**src/rtl/dmem_arbiter_pkg.sv**
```systemverilog
// Shared definitions for the data-memory arbiter: op-code encodings,
// the load/store bit position, default starvation limit and the
// access bundle that is muxed onto the memory port.
package dmem_arbiter_pkg;

  // Memory op codes; bit2 set marks a load
  localparam logic [2:0] OP_SB  = 3'b000;
  localparam logic [2:0] OP_SH  = 3'b001;
  localparam logic [2:0] OP_SW  = 3'b010;
  localparam logic [2:0] OP_LB  = 3'b100;
  localparam logic [2:0] OP_LH  = 3'b101;
  localparam logic [2:0] OP_LW  = 3'b110;
  localparam logic [2:0] OP_LBU = 3'b111;

  localparam int LS_BIT = 2;

  // Default cycles port D may wait before it is force-granted
  localparam int DMEM_ARB_STARVE_MAX = 15;

  typedef struct packed {
    logic [2:0]  op;
    logic [10:0] addr;
    logic [31:0] wdata;
  } arb_acc_t;

  // Idle memory port: load-type op so nothing can be written
  localparam arb_acc_t IDLE_ACC = '{op: OP_LB, addr: 11'd0, wdata: 32'd0};

  function automatic logic is_load(input logic [2:0] op);
    return op[LS_BIT];
  endfunction

endpackage

```
**src/rtl/dmem_arbiter_if.sv**
```systemverilog
// Requester ports C and D plus the shared memory port, bundled.
// slave: arbiter side. master: requesters + memory side.
interface dmem_arbiter_if;
  logic        c_req;
  logic [2:0]  c_op;
  logic [10:0] c_addr;
  logic [31:0] c_wdata;
  logic        c_gnt;
  logic        c_rvalid;
  logic [31:0] c_rdata;

  logic        d_req;
  logic [2:0]  d_op;
  logic [10:0] d_addr;
  logic [31:0] d_wdata;
  logic        d_gnt;
  logic        d_rvalid;
  logic [31:0] d_rdata;

  logic        mem_stall;
  logic [2:0]  mem_op;
  logic [10:0] mem_addr;
  logic [31:0] mem_wdata;
  logic [31:0] mem_rdata;

  modport slave (
    input  c_req, c_op, c_addr, c_wdata,
    output c_gnt, c_rvalid, c_rdata,
    input  d_req, d_op, d_addr, d_wdata,
    output d_gnt, d_rvalid, d_rdata,
    output mem_stall, mem_op, mem_addr, mem_wdata,
    input  mem_rdata
  );

  modport master (
    output c_req, c_op, c_addr, c_wdata,
    input  c_gnt, c_rvalid, c_rdata,
    output d_req, d_op, d_addr, d_wdata,
    input  d_gnt, d_rvalid, d_rdata,
    input  mem_stall, mem_op, mem_addr, mem_wdata,
    output mem_rdata
  );
endinterface

```
**src/rtl/dmem_arb_pick.sv**
```systemverilog
// Combinational winner select between ports C and D.
// prio_d flips the tie-break toward D (starvation limit hit, or
// round-robin pointer says C went last).
module dmem_arb_pick (
  input  logic c_req,
  input  logic d_req,
  input  logic prio_d,
  output logic sel_c,
  output logic sel_d
);

  // D wins when alone or when it holds priority; otherwise C
  assign sel_d = d_req & (~c_req | prio_d);
  assign sel_c = c_req & ~sel_d;

endmodule

```
**src/rtl/syn_reg.sv**
```systemverilog
// Generic flop bank with asynchronous active-low reset to RST_VAL.
module syn_reg #(
  parameter int          W       = 1,
  parameter logic [W-1:0] RST_VAL = '0
) (
  input  logic         clk,
  input  logic         nrst,
  input  logic [W-1:0] d,
  output logic [W-1:0] q
);

  // Plain register, cleared asynchronously
  always_ff @(posedge clk or negedge nrst) begin
    if (!nrst) q <= RST_VAL;
    else       q <= d;
  end

endmodule

```
**src/rtl/dmem_arbiter.sv**
```systemverilog
// Two-port arbiter/sequencer in front of the data memory.
// One access per cycle, 0-cycle grant, load data returned one cycle
// after grant with a per-port valid strobe.
// Build option: DMEM_ARB_RR_EN selects round-robin arbitration;
// undefined gives fixed C priority with a port-D starvation counter.
module dmem_arbiter
  import dmem_arbiter_pkg::*;
#(
  parameter int STARVE_MAX = DMEM_ARB_STARVE_MAX
) (
  input logic           clk,
  input logic           nrst,
  dmem_arbiter_if.slave bus
);

  logic     c_req_v, d_req_v;
  logic     prio_d, sel_c, sel_d;
  logic     rd_own_c, rd_own_d;
  arb_acc_t c_acc, d_acc, win;

  // No grants while reset is asserted
  assign c_req_v = bus.c_req & nrst;
  assign d_req_v = bus.d_req & nrst;

`ifdef DMEM_ARB_RR_EN
  logic last_c;

  // Round-robin pointer: remembers which port won the last grant;
  // reset value says C went last so D is preferred first
  always_ff @(posedge clk or negedge nrst) begin
    if (!nrst)              last_c <= 1'b1;
    else if (sel_c | sel_d) last_c <= sel_c;
  end

  assign prio_d = last_c;
`else
  localparam logic [7:0] STARVE_LIM = 8'(STARVE_MAX);
  logic [7:0] wait_cnt;

  // Count cycles D is kept waiting; saturate at the limit, clear
  // once D is served or stops asking
  always_ff @(posedge clk or negedge nrst) begin
    if (!nrst)                        wait_cnt <= 8'd0;
    else if (!bus.d_req || sel_d)     wait_cnt <= 8'd0;
    else if (wait_cnt != STARVE_LIM)  wait_cnt <= wait_cnt + 8'd1;
  end

  assign prio_d = (wait_cnt == STARVE_LIM);
`endif

  dmem_arb_pick u_pick (
    .c_req  (c_req_v),
    .d_req  (d_req_v),
    .prio_d (prio_d),
    .sel_c  (sel_c),
    .sel_d  (sel_d)
  );

  assign c_acc = '{op: bus.c_op, addr: bus.c_addr, wdata: bus.c_wdata};
  assign d_acc = '{op: bus.d_op, addr: bus.d_addr, wdata: bus.d_wdata};

  // Steer the winning access onto the memory port, idle pattern otherwise
  always_comb begin
    win = IDLE_ACC;
    if (sel_c)      win = c_acc;
    else if (sel_d) win = d_acc;
  end

  assign bus.mem_stall = ~(sel_c | sel_d);
  assign bus.mem_op    = win.op;
  assign bus.mem_addr  = win.addr;
  assign bus.mem_wdata = win.wdata;
  assign bus.c_gnt     = sel_c;
  assign bus.d_gnt     = sel_d;

  // Read ownership: a granted load makes its port the owner of the
  // word returned next cycle; stores never own a response
  syn_reg #(.W(1)) u_own_c (
    .clk  (clk),
    .nrst (nrst),
    .d    (sel_c & is_load(bus.c_op)),
    .q    (rd_own_c)
  );

  syn_reg #(.W(1)) u_own_d (
    .clk  (clk),
    .nrst (nrst),
    .d    (sel_d & is_load(bus.d_op)),
    .q    (rd_own_d)
  );

  assign bus.c_rvalid = rd_own_c;
  assign bus.d_rvalid = rd_own_d;
  assign bus.c_rdata  = bus.mem_rdata;
  assign bus.d_rdata  = bus.mem_rdata;

endmodule

```
**src/flat_wrapper.sv**
```systemverilog
// flat-port wrapper written by rule: the top's interface ports become plain ports
module dmem_arbiter_flat import dmem_arbiter_pkg::*;
#(
  parameter int STARVE_MAX = DMEM_ARB_STARVE_MAX
)
  (clk, nrst, bus_c_req, bus_c_op, bus_c_addr, bus_c_wdata, bus_c_gnt, bus_c_rvalid, bus_c_rdata, bus_d_req, bus_d_op, bus_d_addr, bus_d_wdata, bus_d_gnt, bus_d_rvalid, bus_d_rdata, bus_mem_stall, bus_mem_op, bus_mem_addr, bus_mem_wdata, bus_mem_rdata);
  dmem_arbiter_if bus_i ();
  input logic clk;
  input logic nrst;
  input wire logic [$bits(bus_i.c_req)-1:0] bus_c_req;
  input wire logic [$bits(bus_i.c_op)-1:0] bus_c_op;
  input wire logic [$bits(bus_i.c_addr)-1:0] bus_c_addr;
  input wire logic [$bits(bus_i.c_wdata)-1:0] bus_c_wdata;
  output wire logic [$bits(bus_i.c_gnt)-1:0] bus_c_gnt;
  output wire logic [$bits(bus_i.c_rvalid)-1:0] bus_c_rvalid;
  output wire logic [$bits(bus_i.c_rdata)-1:0] bus_c_rdata;
  input wire logic [$bits(bus_i.d_req)-1:0] bus_d_req;
  input wire logic [$bits(bus_i.d_op)-1:0] bus_d_op;
  input wire logic [$bits(bus_i.d_addr)-1:0] bus_d_addr;
  input wire logic [$bits(bus_i.d_wdata)-1:0] bus_d_wdata;
  output wire logic [$bits(bus_i.d_gnt)-1:0] bus_d_gnt;
  output wire logic [$bits(bus_i.d_rvalid)-1:0] bus_d_rvalid;
  output wire logic [$bits(bus_i.d_rdata)-1:0] bus_d_rdata;
  output wire logic [$bits(bus_i.mem_stall)-1:0] bus_mem_stall;
  output wire logic [$bits(bus_i.mem_op)-1:0] bus_mem_op;
  output wire logic [$bits(bus_i.mem_addr)-1:0] bus_mem_addr;
  output wire logic [$bits(bus_i.mem_wdata)-1:0] bus_mem_wdata;
  input wire logic [$bits(bus_i.mem_rdata)-1:0] bus_mem_rdata;
  assign bus_i.c_req = bus_c_req;
  assign bus_i.c_op = bus_c_op;
  assign bus_i.c_addr = bus_c_addr;
  assign bus_i.c_wdata = bus_c_wdata;
  assign bus_c_gnt = bus_i.c_gnt;
  assign bus_c_rvalid = bus_i.c_rvalid;
  assign bus_c_rdata = bus_i.c_rdata;
  assign bus_i.d_req = bus_d_req;
  assign bus_i.d_op = bus_d_op;
  assign bus_i.d_addr = bus_d_addr;
  assign bus_i.d_wdata = bus_d_wdata;
  assign bus_d_gnt = bus_i.d_gnt;
  assign bus_d_rvalid = bus_i.d_rvalid;
  assign bus_d_rdata = bus_i.d_rdata;
  assign bus_mem_stall = bus_i.mem_stall;
  assign bus_mem_op = bus_i.mem_op;
  assign bus_mem_addr = bus_i.mem_addr;
  assign bus_mem_wdata = bus_i.mem_wdata;
  assign bus_i.mem_rdata = bus_mem_rdata;
  dmem_arbiter #(.STARVE_MAX(STARVE_MAX)) u_core (.clk(clk), .nrst(nrst), .bus(bus_i));
endmodule
```
**config.mk**
```make
export PLATFORM = ihp-sg13g2
export DESIGN_NAME = dmem_arbiter_flat
export DESIGN_NICKNAME = d
export VERILOG_FILES = /design/src/rtl/dmem_arbiter_pkg.sv /design/src/rtl/dmem_arbiter_if.sv /design/src/rtl/dmem_arb_pick.sv /design/src/rtl/syn_reg.sv /design/src/rtl/dmem_arbiter.sv /design/src/flat_wrapper.sv
export SDC_FILE = /design/constraint.sdc
export NUM_CORES = 1
export LEC_CHECK = 0
export ABC_AREA = 1
export BUFFER_PORTS_ARGS = -buffer_cell sg13g2_buf_1
export CORE_ASPECT_RATIO = 0.6
export CORE_UTILIZATION = 30
export CTS_CLUSTER_SIZE = 8
export DETAILED_ROUTE_END_ITERATION = 8
export HOLD_SLACK_MARGIN = 0.06
export PLACE_DENSITY = 0.83
export SETUP_SLACK_MARGIN = 0.02
export SLEW_MARGIN = 20
export SYNTH_ARGS = -nofsm -noshare
export SYNTH_HDL_FRONTEND = slang
export SYNTH_SLANG_ARGS = --single-unit
```
**constraint.sdc**
```tcl
create_clock -name clk -period 1 [get_ports clk]
set_clock_uncertainty 0.2 [all_clocks]
set_input_delay 0.05 -clock clk [delete_from_list [all_inputs] [get_ports clk]]
set_output_delay 0.05 -clock clk [all_outputs]
set_load 0.02 [all_outputs]
```
**ihp-sg13g2_excerpts/config.mk**
```make
# Excerpt of ihp-sg13g2/config.mk
# The design's config.mk overrides what is set with ?=.
export DONT_USE_CELLS += \
sg13g2_lgcp_1 \
sg13g2_sighold \
sg13g2_slgcp_1 \
sg13g2_dfrbp_2
export MIN_ROUTING_LAYER    ?= Metal2
export MAX_ROUTING_LAYER    ?= Metal5
```
**ihp-sg13g2_excerpts/tech.lef**
```lef
# Excerpt of ihp-sg13g2/lef/sg13g2_tech.lef
LAYER Metal1
  TYPE ROUTING ;
  DIRECTION HORIZONTAL ;
  PITCH 0.42 ;
  WIDTH 0.16 ;
END Metal1
LAYER Metal2
  TYPE ROUTING ;
  DIRECTION VERTICAL ;
  PITCH 0.48 ;
  WIDTH 0.20 ;
END Metal2
LAYER Metal3
  TYPE ROUTING ;
  DIRECTION HORIZONTAL ;
  PITCH 0.42 ;
  WIDTH 0.20 ;
END Metal3
LAYER Metal4
  TYPE ROUTING ;
  DIRECTION VERTICAL ;
  PITCH 0.48 ;
  WIDTH 0.20 ;
END Metal4
LAYER Metal5
  TYPE ROUTING ;
  DIRECTION HORIZONTAL ;
  PITCH 0.42 ;
  WIDTH 0.20 ;
END Metal5
# Excerpt of ihp-sg13g2/lef/sg13g2_stdcell.lef
SITE CoreSite
  CLASS CORE ;
  SIZE 0.48 BY 3.78 ;
END CoreSite
```
**ihp-sg13g2_excerpts/setRC.tcl**
```tcl
# Excerpt of ihp-sg13g2/setRC.tcl
# Resistance in kohm and capacitance in pF, per um of wire. Final timing uses extracted values instead.
set_layer_rc -layer Metal2 -resistance 2.53519E-03 -capacitance 1.69121E-04
set_layer_rc -layer Metal3 -resistance 1.54329E-03 -capacitance 1.82832E-04
set_layer_rc -layer Metal4 -resistance 6.31424E-04 -capacitance 1.66454E-04
set_layer_rc -layer Metal5 -resistance 6.84051E-04 -capacitance 8.57431E-05
set_wire_rc -signal -resistance 2.07259E-03 -capacitance 1.73072E-04
set_wire_rc -clock -resistance 2.48603E-03 -capacitance 1.44812E-04
```
**ihp-sg13g2_excerpts/cells.lib**
```liberty
/* Excerpt of the cell library that the flow read, with its values unchanged. It holds, for a
   selection of cell families, the type with the most total area after synthesis of the first run.
   It also covers part of the worst setup path after layout of the first run. Some of that path's
   arcs have their delay table, with only the index points near the path's slews and loads.
   Everything else is left out. */
/* ihp-sg13g2/lib/sg13g2_stdcell_typ_1p20V_25C.lib */
library (sg13g2_stdcell_typ_1p20V_25C) {
  delay_model : table_lookup;
  capacitive_load_unit (1,pf);
  leakage_power_unit : "1pW";
  time_unit : "1ns";
  voltage_unit : "1V";
  input_threshold_pct_fall : 50;
  input_threshold_pct_rise : 50;
  nom_temperature : 25;
  nom_voltage : 1.2;
  output_threshold_pct_fall : 50;
  output_threshold_pct_rise : 50;
  slew_lower_threshold_pct_fall : 20;
  slew_lower_threshold_pct_rise : 20;
  slew_upper_threshold_pct_fall : 80;
  slew_upper_threshold_pct_rise : 80;
  operating_conditions (sg13g2_stdcell_typ_1p20V_25C) {
    process : 1;
    temperature : 25;
    voltage : 1.2;
  }
  lu_table_template (TIMING_DELAY_7x7ds1) {
    variable_1 : input_net_transition;
    variable_2 : total_output_net_capacitance;
  }
  cell (sg13g2_buf_1) {
    area : 7.2576;
    cell_leakage_power : 110.317;
    pin (X) {
      direction : "output";
      function : "A";
    }
    pin (A) {
      direction : "input";
      capacitance : 0.00226339;
    }
  }
  cell (sg13g2_buf_8) {
    area : 23.5872;
    pin (X) {
      direction : "output";
      function : "A";
      timing () {
        related_pin : "A";
        timing_sense : positive_unate;
        timing_type : combinational;
        cell_rise (TIMING_DELAY_7x7ds1) {
          index_1 ("0.0186, 0.0966");
          index_2 ("0.001, 0.1872, 0.312");
          values ( \
            "0.0558704, 0.128711, 0.172578", \
            "0.0936785, 0.167695, 0.211413" \
          );
        }
      }
    }
    pin (A) {
      direction : "input";
      capacitance : 0.00856578;
    }
  }
  cell (sg13g2_dfrbpq_1) {
    area : 48.9888;
    cell_leakage_power : 510.516;
    pin (Q) {
      direction : "output";
      function : "IQ";
    }
    pin (CLK) {
      direction : "input";
      capacitance : 0.00276968;
    }
    pin (D) {
      direction : "input";
      capacitance : 0.00141962;
    }
    pin (RESET_B) {
      direction : "input";
      capacitance : 0.00508666;
    }
    ff (IQ,IQN) {
      clear : "RESET_B'";
      clocked_on : "CLK";
      next_state : "D";
    }
  }
  cell (sg13g2_dfrbpq_2) {
    area : 50.8032;
    pin (Q) {
      direction : "output";
      function : "IQ";
      timing () {
        related_pin : "CLK";
        timing_sense : non_unate;
        timing_type : rising_edge;
        cell_rise (TIMING_DELAY_7x7ds1) {
          index_1 ("0.0186, 0.0966");
          index_2 ("0.001, 0.0468");
          values ( \
            "0.167479, 0.239245", \
            "0.205028, 0.276785" \
          );
        }
      }
    }
    pin (CLK) {
      direction : "input";
      capacitance : 0.00277906;
    }
    pin (D) {
      direction : "input";
      capacitance : 0.00142328;
    }
    pin (RESET_B) {
      direction : "input";
      capacitance : 0.00513072;
    }
    ff (IQ,IQN) {
      clear : "RESET_B'";
      clocked_on : "CLK";
      next_state : "D";
    }
  }
  cell (sg13g2_inv_1) {
    area : 5.4432;
    cell_leakage_power : 63.0032;
    pin (Y) {
      direction : "output";
      function : "!(A)";
    }
    pin (A) {
      direction : "input";
      capacitance : 0.00286745;
    }
  }
  cell (sg13g2_nand2_1) {
    area : 7.2576;
    cell_leakage_power : 81.2456;
    pin (Y) {
      direction : "output";
      function : "!(A*B)";
    }
    pin (A) {
      direction : "input";
      capacitance : 0.00288593;
    }
    pin (B) {
      direction : "input";
      capacitance : 0.00297812;
    }
  }
  cell (sg13g2_nand2_2) {
    area : 10.8864;
    pin (Y) {
      direction : "output";
      function : "!(A*B)";
      timing () {
        related_pin : "B";
        timing_sense : negative_unate;
        timing_type : combinational;
        cell_fall (TIMING_DELAY_7x7ds1) {
          index_1 ("0.0186, 0.0966, 0.174, 0.3294");
          index_2 ("0.001, 0.0468, 0.078");
          values ( \
            "0.0335398, 0.133185, 0.199677", \
            "0.0573555, 0.170153, 0.237361", \
            "0.0707263, 0.201703, 0.271956", \
            "0.0874377, 0.253501, 0.332187" \
          );
        }
      }
    }
    pin (A) {
      direction : "input";
      capacitance : 0.00559162;
    }
    pin (B) {
      direction : "input";
      capacitance : 0.00571313;
    }
  }
  cell (sg13g2_nor3_2) {
    area : 16.3296;
    pin (Y) {
      direction : "output";
      function : "!(A+B+C)";
      timing () {
        related_pin : "A";
        timing_sense : negative_unate;
        timing_type : combinational;
        cell_rise (TIMING_DELAY_7x7ds1) {
          index_1 ("0.0186, 0.0966");
          index_2 ("0.001, 0.0468");
          values ( \
            "0.0698204, 0.274513", \
            "0.0948904, 0.301871" \
          );
        }
      }
    }
    pin (A) {
      direction : "input";
      capacitance : 0.00575969;
    }
    pin (B) {
      direction : "input";
      capacitance : 0.0057518;
    }
    pin (C) {
      direction : "input";
      capacitance : 0.00557185;
    }
  }
}
```
### Cells and area after synthesis of the first run, for the excerpt's cell types

Cells by type
* nand2_1: number 100, area 725.8 um^2
* buf_1: number 71, area 515.3 um^2
* dfrbpq_1: number 10, area 489.9 um^2
* buf_8: number 4, area 94.3 um^2
* inv_1: number 9, area 49.0 um^2
* nand2_2: number 4, area 43.5 um^2
* nor3_2: number 2, area 32.7 um^2
* types not in the excerpt (13): number 76, area 709.4 um^2
* all cells: number 276, area 2659.9 um^2

### Cell delays on the worst setup path of the routed design of the first run

With extracted wires. A load is pins plus wire; the timer also models wire resistance, so a delay can differ from the table's value at that load.

* kind: reg-to-output
* clock arrival at the launching flip-flop: 0.1652 ns

Arcs
* dfrbpq_2: arc CLK -> Q, edges rise -> rise, input wire delay 0.0000 ns, input slew 0.0393 ns, load capacitance 0.0121 pF, cell delay 0.1947 ns
* nand2_2: arc B -> Y, edges rise -> fall, input wire delay 0.0002 ns, input slew 0.0383 ns, load capacitance 0.0101 pF, cell delay 0.0600 ns
* nor3_2: arc A -> Y, edges fall -> rise, input wire delay 0.0001 ns, input slew 0.0438 ns, load capacitance 0.0114 pF, cell delay 0.1245 ns
* nand2_2: arc B -> Y, edges rise -> fall, input wire delay 0.0001 ns, input slew 0.1063 ns, load capacitance 0.0103 pF, cell delay 0.0823 ns
* nand2_2: arc A -> Y, edges fall -> rise, input wire delay 0.0001 ns, input slew 0.0494 ns, load capacitance 0.0100 pF, cell delay 0.0426 ns
* nand2_2: arc A -> Y, edges rise -> fall, input wire delay 0.0001 ns, input slew 0.0394 ns, load capacitance 0.0262 pF, cell delay 0.0915 ns
* inv_4: arc A -> Y, edges fall -> rise, input wire delay 0.0003 ns, input slew 0.0902 ns, load capacitance 0.0357 pF, cell delay 0.0647 ns
* buf_8: arc A -> X, edges rise -> rise, input wire delay 0.0004 ns, input slew 0.0541 ns, load capacitance 0.0522 pF, cell delay 0.0927 ns
* buf_8: arc A -> X, edges rise -> rise, input wire delay 0.0013 ns, input slew 0.0392 ns, load capacitance 0.0502 pF, cell delay 0.0847 ns
* nand2_1: arc A -> Y, edges rise -> fall, input wire delay 0.0010 ns, input slew 0.0376 ns, load capacitance 0.0090 pF, cell delay 0.0710 ns
* nand2_2: arc B -> Y, edges fall -> rise, input wire delay 0.0001 ns, input slew 0.0636 ns, load capacitance 0.0104 pF, cell delay 0.0543 ns
* buf_8: arc A -> X, edges rise -> rise, input wire delay 0.0001 ns, input slew 0.0414 ns, load capacitance 0.0243 pF, cell delay 0.0760 ns

* arrival time: 1.2084 ns
* required time: 0.7500 ns
* slack: -0.4584 ns

==> results of run 1 <==
## layout make-up
cell class | count | area [um2] | share of cell area (%)
clock buffer | 4 | 50.8 | 0.952
multi-input combinational | 176 | 1710 | 32.1
timing repair buffer | 243 | 3010 | 56.3
sequential | 10 | 494 | 9.25
inverter | 11 | 72.6 | 1.36
## final timing paths
kind                               startpoint                  to  slack [ps]  depth (start not counted)
max in group asynchronous                nrst    u_core.u_own_c.q         190                          3
max reg2reg                u_core.wait_cnt[1]    u_core.u_own_d.q        -280                         11
min                                      nrst  u_core.wait_cnt[7]          70                          4
max                        u_core.wait_cnt[1]     bus_mem_addr[5]        -460                         11
min reg2reg                u_core.wait_cnt[7]  u_core.wait_cnt[7]         230                          5
min in group asynchronous                nrst  u_core.wait_cnt[0]         260                          3
## what timing repair did
| item | in CTS | in global routing |
|---|---|---|
| resized for setup | 100 | 37 |
| setup buffers | 15 | 5 |
| hold endpoints to repair | 76 | 0 |
| setup endpoints to repair | 58 | 58 |
| hold buffers | 36 | 0 |
| pin swaps | 4 | 6 |
## worst max-delay path: stages, from the launching register on
cell and delay [ps]:
sg13g2_dfrbpq_2 190, sg13g2_nand2_2 60, sg13g2_nor3_2 120, sg13g2_nand2_2 80, sg13g2_nand2_2 40, sg13g2_nand2_2 90
sg13g2_inv_4 60, sg13g2_buf_8 90, sg13g2_buf_8 80, sg13g2_nand2_1 70, sg13g2_nand2_2 50, sg13g2_buf_8 80
## metrics by stage
stage	instance area, um2	setup WS, ps
2_1_floorplan	2860	-104
3_3_place_gp	3730	-233
3_5_place_dp	3730	-304
4_1_cts	4980	-416
5_1_grt	5340	-542
6_report	5340	-458
## registers in the layout, summed over array words and instances (netlist names)
register	flops
u_core.u_own_d.q	1
u_core.u_own_c.q	1
u_core.wait_cnt	8
## layout by cell type, fill, tap and decap left out
master                instances
sg13g2_dlygate4sd3_1         36
sg13g2_nor2_2                 1
sg13g2_inv_1                  6
sg13g2_and2_1                 1
sg13g2_buf_2                 22
sg13g2_nand2_2               76
sg13g2_buf_4                  9
sg13g2_buf_8                 44
sg13g2_a21oi_2                1
sg13g2_xnor2_1                2
sg13g2_nand3_1               47
sg13g2_inv_4                  1
sg13g2_buf_1                133
sg13g2_nand2b_1               3
sg13g2_nor2b_1                3
sg13g2_dfrbpq_1               8
sg13g2_a21oi_1                3
sg13g2_inv_2                  4
sg13g2_nor3_2                 2
sg13g2_nor2_1                 5
sg13g2_nand4_1                1
sg13g2_xor2_1                 1
sg13g2_buf_16                 3
sg13g2_dfrbpq_2               2
sg13g2_o21ai_1                2
sg13g2_nand2_1               28
## cell families (layout without fill, tap and decap cells)
| group | after synthesis | after routing | synth area share, % |
|---|---|---|---|
| and+or+nand+nor | 167 | 167 | 50.6 |
| buffers and inverters | 90 | 258 | 27.3 |
| xor gates and xnor gates | 3 | 3 | 1.64 |
| AOI/OAI and AO/OA | 6 | 6 | 2.05 |
| DFF | 10 | 10 | 18.4 |
## per-layer routing
| metal | vias to the layer above | track usage, % |
|---|---|---|
| Metal5 | - | 0 |
| Metal4 | 0 | 0.683 |
| Metal3 | 119 | 13.0 |
| Metal2 | 1131 | 26.9 |
| Metal1 | 1149 | - |
## power by group
group / switching (W) / total [W] / internal (W)
clock network: 0.0000824 / 0.000204 / 0.000121
logic: 0.000415 / 0.000840 / 0.000425
registers: 0.00000379 / 0.000560 / 0.000556
total: 0.000501 / 0.00160 / 0.00110
==> qor.log, run 1 <==
qor: timing.fmax 686 MHz
qor: setup_path.timing.critical_path.to_type output pin
qor: power.power.density 300 nW/um2
qor: route.wl_per_cell 30.1 um
qor: placed_design.globalplace.congestion 0.593
qor: power.power_leakage 248 nW
qor: yosys.netlist_instances 276
qor: yosys.synth.top_cells.by_count 100 x sg13g2_nand2_1, 71 x sg13g2_buf_1, 47 x sg13g2_nand3_1
qor: yosys.syn-num-nets 404
qor: timing.max_fanout_violation_count 0
qor: run_status.violations setup timing
qor: cts.worstSkewPairLatency 170 ps
qor: route.detailedRoute.firstPassIterationCount 4
qor: placed_design.dpl.hpwl 8210 um
qor: die.io_count 243
qor: yosys.seq_area_frac_synth 18.4%
qor: cts.clk_pin_slew 40 ps
qor: yosys.synth_area_per_cell 9.64 um2
qor: timing.grt_setup_unrepaired true
qor: die.die-width 157 um
qor: timing.min_period_over_period 146%
qor: cts.max-clock-path-buffers 2
qor: timing.timing.final.setup_violations 58
qor: yosys.synth.most_common_cell sg13g2_nand2_1
qor: die.dieHeight 108 um
qor: route.drt-metal2-wl 7770 um
qor: finish.drive_gt1_share 37.2%
qor: finish.nNetsFinal 573
qor: yosys.postSynthRegisterBits 10
qor: setup_path.kind_of_critical_path flip-flop to output pin
qor: yosys.synth.cell_area 2660 um2
qor: min_path.worstHoldPathType primary input to flip-flop
qor: finish.fill_cells 417
qor: yosys.yosysTopAreaCellShare 27.3%
qor: die.die_area 16900 um2
qor: timing.number_of_max_slew_violations_in_the_final_report 0
qor: setup_path.worstSetupStartpointType flip-flop
qor: global_route.groute.usage.overall 9.63%
qor: run_status.run_status finished, violations left
qor: yosys.ys_top_cells_by_area sg13g2_nand2_1 27%, sg13g2_buf_1 19%, sg13g2_dfrbpq_1 18%
qor: die.rows 18
qor: yosys.synth-main-ff-cell sg13g2_dfrbpq_1
qor: cts.cts_tree done
qor: timing.finalHoldWorstSlack 71.9 ps
qor: finish.flow.area_growth_from_synthesis 101%
qor: placed_design.numPlacedInstances 393
qor: route.top_layer_used Metal4
qor: job.drv.max_cap_violation_count 0
qor: power.irDropWorstVdd 0.00954 V
qor: finish.fin_cells 444
qor: die.placeableCoreArea 8230 um2
qor: die.initial_utilization 32.3%
qor: global_route.grt_overflow 0
qor: route.dr.first_iter.drc_count 197
qor: yosys.synth_warnings 1
qor: route.antenna_violating_nets_post_route 0
qor: global_route.first_pass_grt_wire_length 17700 um
qor: finish.post-route-util 64.9%
qor: route.via_per_instance_ratio 5.40
qor: yosys.synth_top_cell_by_area sg13g2_nand2_1
qor: timing.tns -22360 ps
qor: route.final_routed_wirelength_across_all_metal_layers 13400 um
qor: placed_design.buffer_ports.inserted 146
qor: finish.num_antenna_cells 0
qor: route.route.metal4.wl 752 um
qor: timing.min_clock_period_post_route 1460 ps
qor: setup_path.cp_arrival 1210 ps
qor: cts.clock_sinks 10
qor: global_route.grt_pass1_vias 2278
qor: power.finalPower 0.00160 W
qor: timing.layout_setup_ws -458 ps
qor: cts.cts_htree_levels 1
qor: timing.tightest_slew 232 ps
qor: route.total_via_count_after_detailed_routing 2399
qor: timing.timing.slew.headroom 90.8%
qor: timing.timing.final.hold_violations 0
qor: cts.cts_buffers 3
qor: yosys.yosysUniqueCellTypes 20
qor: global_route.grt_antenna_before_repair 0
qor: cts.clk_root_buffer_cell sg13g2_buf_4
qor: global_route.grt_start_max_net_pins 9
qor: route.drcViolationCount 0
qor: setup_path.crit_path_max_fanout 8
qor: setup_path.critical_path_required 750 ps
qor: route.metal3WireLength 4830 um
qor: die.n_tap_cell 0
(Power assumes the default switching activity.)
==> run 2, diff against run 1 <==
--- a/config.mk
+++ b/config.mk
@@ -7,12 +7,14 @@
 export LEC_CHECK = 0
 export ABC_AREA = 1
 export BUFFER_PORTS_ARGS = -buffer_cell sg13g2_buf_1
+export CAP_MARGIN = 20
 export CORE_ASPECT_RATIO = 0.6
-export CORE_UTILIZATION = 30
+export CORE_UTILIZATION = 31
+export CTS_BUF_LIST = sg13g2_buf_8
 export CTS_CLUSTER_SIZE = 8
 export DETAILED_ROUTE_END_ITERATION = 8
 export HOLD_SLACK_MARGIN = 0.06
-export PLACE_DENSITY = 0.83
+export PLACE_DENSITY = 0.86
 export SETUP_SLACK_MARGIN = 0.02
 export SLEW_MARGIN = 20
 export SYNTH_ARGS = -nofsm -noshare
==> qor.log, run 2 (synthesis gave the netlist of run 1 again) <==
qor: job.drv.max_cap_violation_count 0 [unchanged]
qor: finish.final_cell_mix 133 x sg13g2_buf_1, 72 x sg13g2_nand2_2, 55 x sg13g2_buf_8
qor: finish.nNetsFinal 575 [+0.35%]
qor: min_path.worstHoldPathType primary input to asynchronous set/reset pin
qor: global_route.grt_start_max_net_pins 9 [unchanged]
qor: timing.tns -18820 ps [+3540 ps]
qor: die.die_area 16500 um2 [-2.3%]
qor: finish.drive_gt1_share 37.0% [-0.17 points]
qor: finish.reg.largest.list u_core.wait_cnt (8), u_core.u_own_c.q (1), u_core.u_own_d.q (1)
qor: timing.timing.final.setup_violations 58 [unchanged]
qor: power.power_leakage 237 nW [-4.5%]
qor: setup_path.crit_path_max_fanout 8 [unchanged]
qor: finish.largest_register_ffs 8 [unchanged]
qor: global_route.grt_pass1_vias 2294 [+0.70%]
qor: die.rows 18 [unchanged]
qor: setup_path.critical_path_required 750 ps [about the same]
qor: route.wl_per_cell 28.2 um [-6.3%]
qor: die.dieHeight 107 um [-1.1%]
qor: timing.timing.final.hold_violations 0 [unchanged]
qor: route.via_per_instance_ratio 5.11 [-5.3%]
qor: setup_path.timing.critical_path.to_type output pin
qor: setup_path.kind_of_critical_path flip-flop to output pin
qor: finish.seq_area 494 um2 [unchanged]
qor: cts.clk_pin_slew 30 ps [about the same]
qor: cts.max-clock-path-buffers 2 [unchanged]
qor: die.die-width 155 um [-1.3%]
qor: timing.timing.slew.headroom 90.9% [+0.15 points]
qor: power.power.density 320 nW/um2 [+6.5%]
qor: die.placeableCoreArea 8100 um2 [-1.6%]
qor: finish.final_common_cell sg13g2_buf_1
qor: setup_path.cp_num_buf_inv 5 [+1]
qor: timing.tightest_slew 228 ps [-3.81 ps]
qor: global_route.groute.usage.overall 9.53% [-0.10 points]
qor: run_status.run_status finished, violations left
qor: route.detailedRoute.firstPassIterationCount 4 [unchanged]
qor: route.antenna_violating_nets_post_route 0 [unchanged]
qor: global_route.grt_antenna_before_repair 0 [unchanged]
qor: cts.cts_htree_levels 1 [unchanged]
qor: setup_path.critical_path.most_common_cell sg13g2_nand2_2
qor: timing.max_fanout_violation_count 0 [unchanged]
qor: die.io_count 243 [unchanged]
qor: timing.fmax 717 MHz [+4.5%]
qor: timing.grt_setup_unrepaired true
qor: finish.layout.cell_area.non_filler 5410 um2 [+1.3%]
qor: power.irDropWorstVdd 0.00652 V [-32%]
qor: cts.cts_buffers 3 [unchanged]
qor: placed_design.dpl.hpwl 8190 um [-0.24%]
qor: setup_path.cpMaxStageDelayCell sg13g2_dfrbpq_1
qor: finish.fill_cells 402 [-3.6%]
qor: run_status.violations setup timing
qor: finish.num_antenna_cells 0 [unchanged]
qor: timing.layout_setup_ws -396 ps [+62.8 ps]
qor: die.initial_utilization 32.8% [+0.52 points]
qor: route.drcViolationCount 0 [unchanged]
qor: cts.clk_root_buffer_cell sg13g2_buf_8
qor: cts.worstSkewPairLatency 120 ps [-50 ps]
qor: finish.area_occupied_by_multi_input_gates 1710 um2 [-0.53%]
qor: finish.flow.area_growth_from_synthesis 103%
qor: global_route.grt_overflow 0 [unchanged]
qor: setup_path.cpLargestDelayFamily simple AND/OR/NAND/NOR gates
qor: route.final_routed_wirelength_across_all_metal_layers 12600 um [-5.9%]
qor: placed_design.detailed_place.area 3780 um2 [+1.2%]
qor: route.total_via_count_after_detailed_routing 2281 [-4.9%]
qor: timing.min_period_over_period 140% [-6.3 points]
qor: setup_path.cp_arrival 1150 ps [-60 ps]
qor: global_route.first_pass_grt_wire_length 17300 um [-2.4%]
qor: placed_design.globalplace.congestion 0.591 [-0.25%]
qor: finish.largest-register u_core.wait_cnt
qor: timing.number_of_max_slew_violations_in_the_final_report 0 [unchanged]
qor: cts.cts_tree done
qor: setup_path.worstPathCellList inv_2 > nor3_2 > nand2_2 > nand2_2 > nand2_2 > inv_4 > buf_8 > buf_2 > nand2_1 > nand2_2 > buf_8
qor: timing.min_clock_period_post_route 1400 ps [-62.8 ps]
qor: placed_design.buffer_ports.inserted 146 [unchanged]
qor: cts.clock_sinks 10 [unchanged]
qor: setup_path.worst_path_largest_cell_delay 190 ps [about the same]
qor: route.dr.first_iter.drc_count 138 [-30%]
qor: die.n_tap_cell 0 [unchanged]
qor: setup_path.worstSetupStartpointType flip-flop
[run 2: metrics by stage]
step	utilization (%)	setup WS (ps)	instances	hold WS (ps)	total power, W
4_1_cts	64.0	-364	446	77.5	0.00168
5_1_grt	66.8	-495	446	97.7	0.00180
6_report	66.8	-396	446	72.7	0.00173
3_5_place_dp	46.6	-327	394	-99.9	0.00101
3_3_place_gp	46.6	-268	394	-99.9	0.000998
2_1_floorplan	-	-104	276	-61.1	0.000923
[run 2: area by class of cell]
| cell class | instances | area share (%) |
|---|---|---|
| Sequential cell | 10 | 9.12 |
| Multi-Input combinational cell | 176 | 31.5 |
| Inverter | 11 | 1.38 |
| Clock inverter | 1 | 0.101 |
| Timing Repair Buffer | 245 | 56.6 |
| Clock buffer | 3 | 1.31 |
[run 2: timing repair]
action | 4_1_cts | 5_1_grt
setup buffers | 14 | 7
pin swaps | 1 | 2
gates resized for setup | 102 | 35
setup endpoints to repair | 58 | 58
endpoints found under the hold margin | 74 | 0
hold buffers | 35 | 0
[run 2: worst register-to-register path, stage by stage (launching register included)]
cell	delay (ps)
sg13g2_dfrbpq_1	190
sg13g2_inv_2	40
sg13g2_nor3_2	100
sg13g2_nand2_2	70
sg13g2_nand2_2	50
sg13g2_nand2_2	100
sg13g2_buf_1	120
sg13g2_buf_8	100
sg13g2_buf_8	70
sg13g2_nand2_2	70
sg13g2_nor2_1	50
[run 2: path summary, 6_finish.rpt]
check | start | end | slack [ps] | depth (start not counted)
worst max-delay path | u_core.wait_cnt[2] | bus_mem_wdata[26] | -400 | 11
worst min-delay path | nrst | u_core.u_own_d.q | 70 | 2
worst max register to register | u_core.wait_cnt[2] | u_core.wait_cnt[1] | -290 | 10
worst min register to register | u_core.wait_cnt[3] | u_core.wait_cnt[3] | 220 | 3
max in group asynchronous | nrst | u_core.wait_cnt[3] | 230 | 3
min in group clk | bus_d_addr[4] | bus_mem_addr[4] | 120 | 4
[run 2: report_power, final]
| group | total, W | internal, W | switching (W) |
|---|---|---|---|
| clock | 0.000328 | 0.000224 | 0.000104 |
| combinational | 0.000842 | 0.000435 | 0.000407 |
| sequential | 0.000561 | 0.000557 | 0.00000370 |
[run 2: routing by layer]
metal | global-route usage, % | routed length [um] | vias to the layer above
Metal1 | - | - | 1147
Metal2 | 26.8 | 7590 | 1074
Metal3 | 13.2 | 4670 | 60
Metal4 | 0.0583 | 298 | 0
Metal5 | 0 | 0 | -
==> run 3, diff against run 2 <==
--- a/config.mk
+++ b/config.mk
@@ -5,7 +5,7 @@
 export SDC_FILE = /design/constraint.sdc
 export NUM_CORES = 1
 export LEC_CHECK = 0
-export ABC_AREA = 1
+export ABC_AREA = 0
 export BUFFER_PORTS_ARGS = -buffer_cell sg13g2_buf_1
 export CAP_MARGIN = 20
 export CORE_ASPECT_RATIO = 0.6
@@ -14,7 +14,7 @@
 export CTS_CLUSTER_SIZE = 8
 export DETAILED_ROUTE_END_ITERATION = 8
 export HOLD_SLACK_MARGIN = 0.06
-export PLACE_DENSITY = 0.86
+export PLACE_DENSITY = 0.84
 export SETUP_SLACK_MARGIN = 0.02
 export SLEW_MARGIN = 20
 export SYNTH_ARGS = -nofsm -noshare
==> qor.log, run 3 <==
qor: power.pwr-share-seq 30.3% [-2.1 points]
qor: placed_design.numPlacedInstances 385 [-2.3%]
qor: power.irDropWorstVdd 0.00955 V [+46%]
qor: finish.num_antenna_cells 0 [unchanged]
qor: timing.number_of_max_slew_violations_in_the_final_report 0 [unchanged]
qor: global_route.grt_overflow 0 [unchanged]
qor: timing.min_clock_period_post_route 1460 ps [+60.5 ps]
qor: yosys.seq_area_frac_synth 17.7% [-0.70 points]
qor: timing.max_fanout_violation_count 0 [unchanged]
qor: power.power.density 316 nW/um2 [-1.3%]
qor: die.initial_utilization 33.5% [+0.62 points]
qor: timing.tightest_slew 228 ps [+0.0563 ps]
qor: job.drv.max_cap_violation_count 0 [unchanged]
qor: route.detailedRoute.firstPassIterationCount 4 [unchanged]
qor: setup_path.critical_path_required 750 ps [about the same]
qor: setup_path.timing.critical_path.to_type output pin
qor: setup_path.cpMaxStageDelayCell sg13g2_dfrbpq_2
qor: power.clock_power_share 18.6% [-0.3 points]
qor: cts.clock_sinks 10 [unchanged]
qor: route.final_routed_wirelength_across_all_metal_layers 13800 um [+10%]
qor: global_route.first_pass_grt_wire_length 17900 um [+3.6%]
qor: route.antenna_violating_nets_post_route 0 [unchanged]
qor: die.dieHeight 108 um [+1.3%]
qor: yosys.post_synth_and_or_nand_nor_area_fraction 32.7% [-18 points]
qor: yosys.multiplexer_fraction_of_the_synthesized_cell_area 0% [unchanged]
qor: finish.final_cell_mix 125 x sg13g2_buf_1, 52 x sg13g2_buf_8, 47 x sg13g2_nand2_1
qor: global_route.grt_antenna_before_repair 0 [unchanged]
qor: setup_path.reg2reg_setup_slack -370 ps [-80 ps]
qor: yosys.synth_area_per_cell 10.4 um2 [+7.5%]
qor: finish.largest_register_ffs 8 [unchanged]
qor: power.power_leakage 237 nW [about the same]
qor: yosys.synth.most_common_cell sg13g2_buf_1
qor: setup_path.worst_path_largest_cell_delay 190 ps [about the same]
qor: die.rows 18 [unchanged]
qor: global_route.grt_pass1_vias 2343 [+2.1%]
qor: die.die-width 157 um [+1.5%]
qor: power.netSwitchingPower 0.000543 W [+5.6%]
qor: die.io_count 243 [unchanged]
qor: run_status.violations setup timing
qor: power.finalPower 0.00183 W [+6.0%]
qor: timing.timing.final.hold_violations 0 [unchanged]
qor: cts.clk_pin_slew 30 ps [about the same]
qor: yosys.synth-main-ff-cell sg13g2_dfrbpq_1
qor: yosys.synthXorXnorAreaFrac 1.57% [-0.062 points]
qor: setup_path.cp_arrival 1210 ps [+60 ps]
qor: finish.flow.area_growth_from_synthesis 110%
qor: yosys.synth-compound-area-share 24.0% [+22 points]
qor: timing.timing.final.setup_violations 58 [unchanged]
qor: placed_design.globalplace.congestion 0.586 [-0.85%]
qor: setup_path.kind_of_critical_path flip-flop to output pin
qor: die.die_area 17000 um2 [+2.8%]
qor: setup_path.crit_path_max_fanout 5 [-3]
qor: cts.max-clock-path-buffers 2 [unchanged]
qor: route.via_per_instance_ratio 5.57 [+8.9%]
qor: yosys.yosysTopAreaCellShare 20.7% [-6.6 points]
qor: route.route.metal4.wl 442 um [+48%]
qor: yosys.synth.cell_area 2770 um2 [+4.0%]
qor: route.drcViolationCount 0 [unchanged]
qor: timing.tns -23330 ps [-4510 ps]
qor: route.total_via_count_after_detailed_routing 2450 [+7.4%]
qor: global_route.grt_start_max_net_pins 9 [unchanged]
qor: finish.drive_gt1_share 31.4% [-5.6 points]
qor: finish.fill_cells 361 [-10%]
qor: power.power_switching_share 29.6% [-0.11 points]
qor: yosys.synth_comb_area_leader simple AND/OR/NAND/NOR gates
qor: cts.worstSkewPairLatency 130 ps [about the same]
qor: min_path.worstHoldPathType primary input to flip-flop
qor: die.n_tap_cell 0 [unchanged]
qor: timing.timing.slew.headroom 90.9% [about the same]
qor: yosys.synth_top_cell_by_area sg13g2_a21o_1
qor: run_status.run_status finished, violations left
qor: finish.reg.largest.list u_core.wait_cnt (8), u_core.u_own_c.q (1), u_core.u_own_d.q (1)
qor: finish.nNetsFinal 569 [-1.0%]
qor: finish.largest-register u_core.wait_cnt
qor: placed_design.buffer_ports.inserted 146 [unchanged]
qor: global_route.groute.usage.overall 9.20% [-0.33 points]
qor: power.cell_internal_pwr 0.00129 W [+6.1%]
qor: yosys.netlist_instances 267 [-3.3%]
qor: timing.layout_setup_ws -456 ps [-60.5 ps]
qor: yosys.yosysUniqueCellTypes 22 [+10%]
qor: die.placeableCoreArea 8260 um2 [+2.0%]
qor: timing.min_period_over_period 146% [+6.1 points]
qor: cts.cts_htree_levels 1 [unchanged]
qor: finish.final_common_cell sg13g2_buf_1
qor: route.metal3WireLength 5420 um [+16%]
qor: setup_path.worstSetupStartpointType flip-flop
qor: timing.grt_setup_unrepaired true
qor: placed_design.dpl.hpwl 8290 um [+1.2%]
qor: yosys.postSynthRegisterBits 10 [unchanged]
qor: yosys.syn-num-nets 395 [-2.2%]
qor: timing.fmax 687 MHz [-4.2%]
qor: cts.clk_root_buffer_cell sg13g2_buf_8
qor: setup_path.worstPathCellList nor4_2 > and3_1 > nor3_2 > buf_8 > buf_16 > buf_16 > a21o_1 > buf_8
qor: cts.cts_buffers 3 [unchanged]
qor: power.comb_power_share 51.0% [+2.4 points]
qor: route.wl_per_cell 31.4 um [+11%]
qor: finish.fin_cells 440 [-1.3%]
qor: yosys.synth.top_cells.by_count 71 x sg13g2_buf_1, 51 x sg13g2_nor2_1, 47 x sg13g2_nand2_1
qor: yosys.ys_top_cells_by_area sg13g2_a21o_1 21%, sg13g2_buf_1 19%, sg13g2_dfrbpq_1 18%
qor: route.drt-metal2-wl 7950 um [+4.7%]
qor: yosys.synth_warnings 1 [unchanged]
qor: route.dr.first_iter.drc_count 123 [-11%]
qor: cts.cts_tree done
[run 3: metal layers]
| layer | GRT usage [%] | vias to the layer above | part of all wire (%) |
|---|---|---|---|
| Metal5 | 0 | - | 0.036 |
| Metal4 | 0.130 | 2 | 3.2 |
| Metal3 | 14.1 | 92 | 39 |
| Metal2 | 23.4 | 1204 | 58 |
| Metal1 | - | 1152 | - |
[run 3: worst max-delay path: cells and delay by family, from the launching register on]
kind,cells,cell delay [ps]
buffers and inverters,4,340
and+or+nand+nor,3,400
AOI/OAI and AO/OA,1,140
DFF,1,190
[run 3: final timing paths]
check / start / endpoint / cells after the start
setup / recovery: u_core.wait_cnt[6] / bus_mem_addr[7] / 8
hold / removal: bus_d_req / u_core.wait_cnt[6] / 5
setup reg to reg: u_core.wait_cnt[6] / u_core.wait_cnt[2] / 8
hold reg to reg: u_core.wait_cnt[0] / u_core.wait_cnt[0] / 2
max in group asynchronous: nrst / u_core.u_own_d.q / 3
min in group asynchronous: nrst / u_core.wait_cnt[1] / 2
[run 3: area by class of cell]
cell class	instances	area (um2)	share of cell area, %
clock buffer	3	70.8	1.22
clock inverter	1	5.44	0.0938
inverter	4	21.8	0.375
timing repair buffer	249	3440	59.2
multi-input combinational	173	1770	30.5
sequential	10	497	8.56
[run 3: stage by stage]
step	cell area (um2)	utilization (%)	setup slack, ps	hold WS (ps)
finish	5810	70.3	-456	130
global route	5810	70.3	-521	147
CTS	4990	60.4	-414	98.6
floorplan	2850	-	-183	-63.5
detailed placement	3740	45.2	-287	-99.9
global placement	3740	45.2	-220	-99.9
[run 3: timing repair]
action / 4_1_cts / 5_1_grt
endpoints found under the setup margin: 58 / 58
gates resized for setup: 84 / 88
endpoints found under the hold margin: 71 / 0
pin swaps: 18 / 31
hold buffers: 37 / 0
setup buffers: 12 / 6
[run 3: logic make-up after synthesis]
kind of cell              after synthesis
buffers and inverters                  84
xor gates and xnor gates                3
and+or+nand+nor                       115
AOI/OAI and AO/OA                      55
DFF                                    10
[run 3: power by group through the flow]
stage,logic (W),registers (W),clock network [W]
6_report,0.000936,0.000556,0.000342
2_1_floorplan,0.000358,0.000565,0
4_1_cts,0.000743,0.000556,0.000342
5_1_grt,0.000982,0.000557,0.000365
3_5_place_dp,0.000442,0.000561,0
3_3_place_gp,0.000433,0.000560,0
